===== config.mk =====
export PLATFORM = asap7
export DESIGN_NAME = wb_port_arbiter
export DESIGN_NICKNAME = d
export VERILOG_FILES = /design/src/rtl/wb_pkg.sv /design/src/rtl/wb_rr_pick.sv /design/src/rtl/wb_port_arbiter.sv
export SDC_FILE = /design/constraint.sdc
export NUM_CORES = 1
export LEC_CHECK = 0
export BUFFER_PORTS_ARGS = -buffer_cell BUFx4_ASAP7_75t_R
export CORE_ASPECT_RATIO = 2
export CORE_UTILIZATION = 40
export CORNER = WC
export CTS_CLUSTER_SIZE = 12
export DETAILED_ROUTE_END_ITERATION = 10
export PLACE_DENSITY_LB_ADDON = 0.08
export SETUP_SLACK_MARGIN = 10.0
export SYNTH_ARGS = -nofsm -noshare
export SYNTH_HDL_FRONTEND = slang
export SYNTH_HIERARCHICAL = 1
export SYNTH_MINIMUM_KEEP_SIZE = 0
export SYNTH_SLANG_ARGS = --single-unit

===== constraint.sdc =====
# times in ps, capacitances in fF
create_clock -name clk -period 940 [get_ports clk]
set_input_delay 47 -clock clk [delete_from_list [all_inputs] [get_ports clk]]
set_output_delay 47 -clock clk [all_outputs]
set_load 1 [all_outputs]

===== src/rtl/wb_pkg.sv =====
// Shared definitions for the register-file writeback port arbiter.
// Requester indices, FSM state encoding and the hard-wired zero register.
package wb_pkg;

  localparam int unsigned REQ_ALU = 0;
  localparam int unsigned REQ_MEM = 1;

  typedef enum logic {
    ST_LAST0 = 1'b0,
    ST_LAST1 = 1'b1
  } wb_state_e;

  localparam logic [4:0] ZERO_REG = 5'd0;

endpackage


===== src/rtl/wb_rr_pick.sv =====
// Two-way round-robin picker: grants the sole valid requester, or on a tie
// the one that was not served last. Purely combinational.
module wb_rr_pick
  import wb_pkg::*;
(
  input  logic [1:0] valid,
  input  wb_state_e  last,
  output logic [1:0] grant
);

  always_comb begin
    // NOTE: default every output first so no path leaves it unassigned (no latch).
    grant = 2'b00;
    if (valid[REQ_ALU] && (!valid[REQ_MEM] || last == ST_LAST1)) begin
      grant[REQ_ALU] = 1'b1;
    end else if (valid[REQ_MEM]) begin
      grant[REQ_MEM] = 1'b1;
    end
  end

endmodule


===== src/rtl/wb_port_arbiter.sv =====
// Arbitrates the single register-file write port between ALU and load writeback,
// registering the winning address/data one cycle after the handshake.
module wb_port_arbiter
  import wb_pkg::*;
#(
  parameter int DW        = 32,
  parameter int AW        = 5,
  parameter int CW        = 8,
  parameter bit ZERO_SUPP = 1'b1
) (
  input  logic          clk,
  input  logic          rst,
  input  logic          req0_valid,
  input  logic [AW-1:0] req0_addr,
  input  logic [DW-1:0] req0_data,
  output logic          req0_ready,
  input  logic          req1_valid,
  input  logic [AW-1:0] req1_addr,
  input  logic [DW-1:0] req1_data,
  output logic          req1_ready,
  output logic          we,
  output logic [AW-1:0] waddr,
  output logic [DW-1:0] wdata,
  output logic          grant_id,
  output logic [CW-1:0] conflict_cnt
);

  wb_state_e     state;
  logic [1:0]    grant;
  logic          xfer;
  logic          win;
  logic [AW-1:0] sel_addr;
  logic [DW-1:0] sel_data;
  logic          is_zero;

  wb_rr_pick u_pick (
    .valid ({req1_valid, req0_valid}),
    .last  (state),
    .grant (grant)
  );

  // READY is masked during reset so a handshake in a reset cycle never happens.
  assign req0_ready = !rst && grant[REQ_ALU];
  assign req1_ready = !rst && grant[REQ_MEM];

  assign xfer     = req0_ready || req1_ready;
  assign win      = req1_ready;
  assign sel_addr = win ? req1_addr : req0_addr;
  assign sel_data = win ? req1_data : req0_data;
  assign is_zero  = ZERO_SUPP && (sel_addr == AW'(ZERO_REG));

  // NOTE: sequential state uses non-blocking assignments so every register
  // samples the pre-edge values regardless of statement order.
  always_ff @(posedge clk) begin
    // NOTE: reset is synchronous; every register here is small control/datapath
    // state, so all of it is cleared rather than only the control bits.
    if (rst) begin
      state        <= ST_LAST1;
      we           <= 1'b0;
      waddr        <= '0;
      wdata        <= '0;
      grant_id     <= 1'b0;
      conflict_cnt <= '0;
    end else begin
      we <= xfer && !is_zero;
      if (xfer) begin
        waddr    <= sel_addr;
        wdata    <= sel_data;
        grant_id <= win;
        state    <= win ? ST_LAST1 : ST_LAST0;
      end
      // Counts contended cycles; saturates instead of wrapping.
      if (req0_valid && req1_valid && conflict_cnt != '1) begin
        conflict_cnt <= conflict_cnt + CW'(1);
      end
    end
  end

endmodule


==> impl_metrics.py <==
metrics = {
    "route": {
        "post-route-drc-count": 0,
        "wl_per_cell_um": 1.66,
        "drt-pass1-iter-count": 3,
        "vias_per_cell": 5.69,
        "m2Wirelength_um": 309,
        "wl_m4_um": 83,
        "antenna_left": 0,
        "m3_length_um": 399,
        "wirelength_um": 875,
        "drtIter0Drc": 53,
        "via_count": 2999,
    },
    "cts": {
        "postCtsSetupBuffers": 0,
        "numCtsBuffers": 5,
        "insertion_delay_ps": 82,
        "clk_transition_reported_paths_ps": 39,
        "htreeDepth": 2,
        "cts_root_buf": "BUFx4",
        "cts_sinks": 48,
        "cts.path.max_buffers": 2,
        "cts_tree": "built",
    },
    "sta": {
        "setup_viol": 0,
        "timing.fmax_ghz": 1.62,
        "clock_skew_ps": 4.28,
        "slew_violations": 0,
        "rsz0062_at_grt": "false",
        "fin_tns_setup_ps": 0,
        "period_needed_ps": 616,
        "max_slew.worst_pin.slew_ps": 229,
        "slew_headroom": 0.284,
        "fin_ws_ps": 324,
        "hold_violations": 0,
        "fin_crit_sh": 0.655,
    },
    "run": {
        "maxCapViolCount": 0,
    },
    "critical_path": {
        "cp.arrival_ps": 569,
        "cp_max_fo": 49,
        "crit_type": "reg -> out",
        "end_kind": "output port",
        "start_kind": "register",
        "critPathRequiredTime_ps": 893,
    },
    "yosys": {
        "post_synth.cell_area_avg_um2": 0.112,
        "synth_top_cell_by_area": "DFFHQNx1",
        "yosysMostFrequentCell": "BUFx2",
        "synth_comb_area_leader": "simple AND/OR/NAND/NOR gates",
        "synth_common_cells": "52 x BUFx2, 51 x INVx1, 48 x DFFHQNx1, 41 x NOR2x1, 41 x OR3x1",
        "ys_top_cells_by_area": "DFFHQNx1 36%, OA211x2 12%, BUFx2 9.7%",
        "synth-compound-area-share": 0.163,
        "synthAdderAreaFrac": 0,
        "synth_seq_cells": 48,
        "synth-simple-area-share": 0.301,
        "synth_async_sr_flop_share": 0,
        "synth_top_area_frac": 0.358,
        "synth_area_um2": 39.1,
        "synthCells": 349,
        "synth_xor_area_frac": 0,
        "yosys_warnings": 33,
        "seq_area_frac_synth": 0.358,
        "synth_ff_type": "DFFHQNx1",
        "syn_nets": 427,
        "synth_cell_type_count": 22,
    },
    "cells_and_area": {
        "final_area_um2": 51.3,
        "final_cells": 527,
        "n_antenna_cell": 0,
        "final_core_util": 0.539,
        "drive_gt1_frac": 0.527,
        "final_nets": 503,
        "syn2layout_area_growth_pct": 31.2,
    },
    "power_and_ir_drop": {
        "seqPwrFrac": 0.483,
        "pwr-share-comb": 0.294,
        "p_sw_w": 0.0000286,
        "peakVddDrop_mv": 0.821,
        "p_per_area_nw_per_um2": 2200,
        "clkPwrFrac": 0.223,
        "internal_power_w": 0.0000834,
        "switching_share": 0.254,
        "p_leak_nw": 687,
    },
    "die": {
        "initial_core_util": 0.411,
        "fp-row-count": 51,
        "die_width_um": 8.99,
        "die_h_um": 16.0,
        "dieArea_um2": 144,
        "boundaryPins": 127,
        "core-area_um2": 95.2,
    },
    "placement": {
        "hpwl_um": 647,
        "placed_cell_area_um2": 50.5,
        "post-place-ws_ps": 407,
        "gp_congestion": 0.534,
        "dp_cells": 519,
        "portBuffers": 126,
    },
    "outcome": {
        "status": "complete, no violations",
    },
    "global_routing": {
        "grt_max_degree": 50,
        "grt_overflow_total": 0,
        "first_global_vias": 3034,
        "grt_pass1_wl_um": 1390,
        "grt_use_total": 0.0759,
    },
    "worst_hold_path": {
        "hp-class": "in -> reg",
    },
}
==> metal layers <==
layer	global-route usage	up-vias	share of wire
M1	-	1239	-
M2	0.152	1512	0.35
M3	0.142	180	0.46
M4	0.0294	68	0.095
M5	0.0506	0	0.095
M6	0	0	0
M7	0	-	0
==> cell usage in the layout (no fill, tap or decap) <==
cell type | synthesis | routed
OR4x2 | 1 | 1
NOR2x1 | 41 | 41
BUFx2 | 52 | 2
INVx2 | 1 | 3
NAND2x1 | 4 | 4
OA211x2 | 40 | 40
DFFHQNx1 | 48 | 48
BUFx3 | 5 | 1
AND2x2 | 38 | 38
BUFx4 | 0 | 131
OAI21x1 | 4 | 4
AND3x1 | 4 | 4
OA21x2 | 4 | 4
OR5x1 | 2 | 2
AOI21x1 | 2 | 2
OR3x1 | 41 | 41
INVx1 | 51 | 49
OR5x2 | 1 | 1
AO21x1 | 5 | 5
AOI211x1 | 1 | 1
BUFx4f | 1 | 2
AND3x2 | 1 | 1
==> flip-flops by register name, summed over array words and instances, names as in the netlist <==
name          count
wdata            32
conflict_cnt      8
state             1
waddr             5
grant_id          1
we                1
==> cells by family (layout without fill, tap and decap cells) <==
group                  Yosys count  after routing
AOI/OAI and AO/OA               56             56
buffers and inverters          112            188
DFF                             48             48
and+or+nand+nor                133            133
==> stage by stage <==
stage	hold slack [ps]	power [W]
3_3_place_gp	81.0	0.0000894
4_1_cts	6.91	0.000114
6_report	9.32	0.000113
3_5_place_dp	81.5	0.0000896
5_1_grt	5.39	0.000117
2_1_floorplan	40.0	0.0000785
==> power by group through the flow <==
stage	clock [W]	combinational, W	sequential [W]
CTS	0.0000260	0.0000335	0.0000544
detailed placement	0	0.0000333	0.0000563
global placement	0	0.0000331	0.0000563
global route	0.0000273	0.0000349	0.0000546
floorplan	0	0.0000226	0.0000559
finish	0.0000251	0.0000331	0.0000544
==> final timing paths <==
| path | start | endpoint | slack [ps] | cells after the start |
|---|---|---|---|---|
| worst min-delay path | rst | conflict_cnt[3] | 9 | 3 |
| worst max-delay path | state | req0_ready | 324 | 5 |
| worst max register to register | state | wdata[11] | 397 | 6 |
| worst min register to register | conflict_cnt[3] | conflict_cnt[3] | 92 | 1 |
==> cell type report <==
class	instances	area, um^2
fill	537	43.9
multi-input combinational	189	18.2
sequential	48	14.0
timing repair buffer	129	13.1
tap	102	2.97
inverter	52	2.32
clock buffer	7	0.744
==> worst max-delay path: stages (launching register included) <==
cell	delay, ps
DFFHQNx1	91
INVx1	28
OA21x2	111
BUFx3	143
AND2x2	66
BUFx4	37
==> timing repair <==
| action | in CTS | in global routing |
|---|---|---|
| resized for setup | 0 | 0 |
| hold buffers | 1 | 0 |
| hold endpoints to repair | 2 | 0 |
Power figures use the tool's default switching activity.
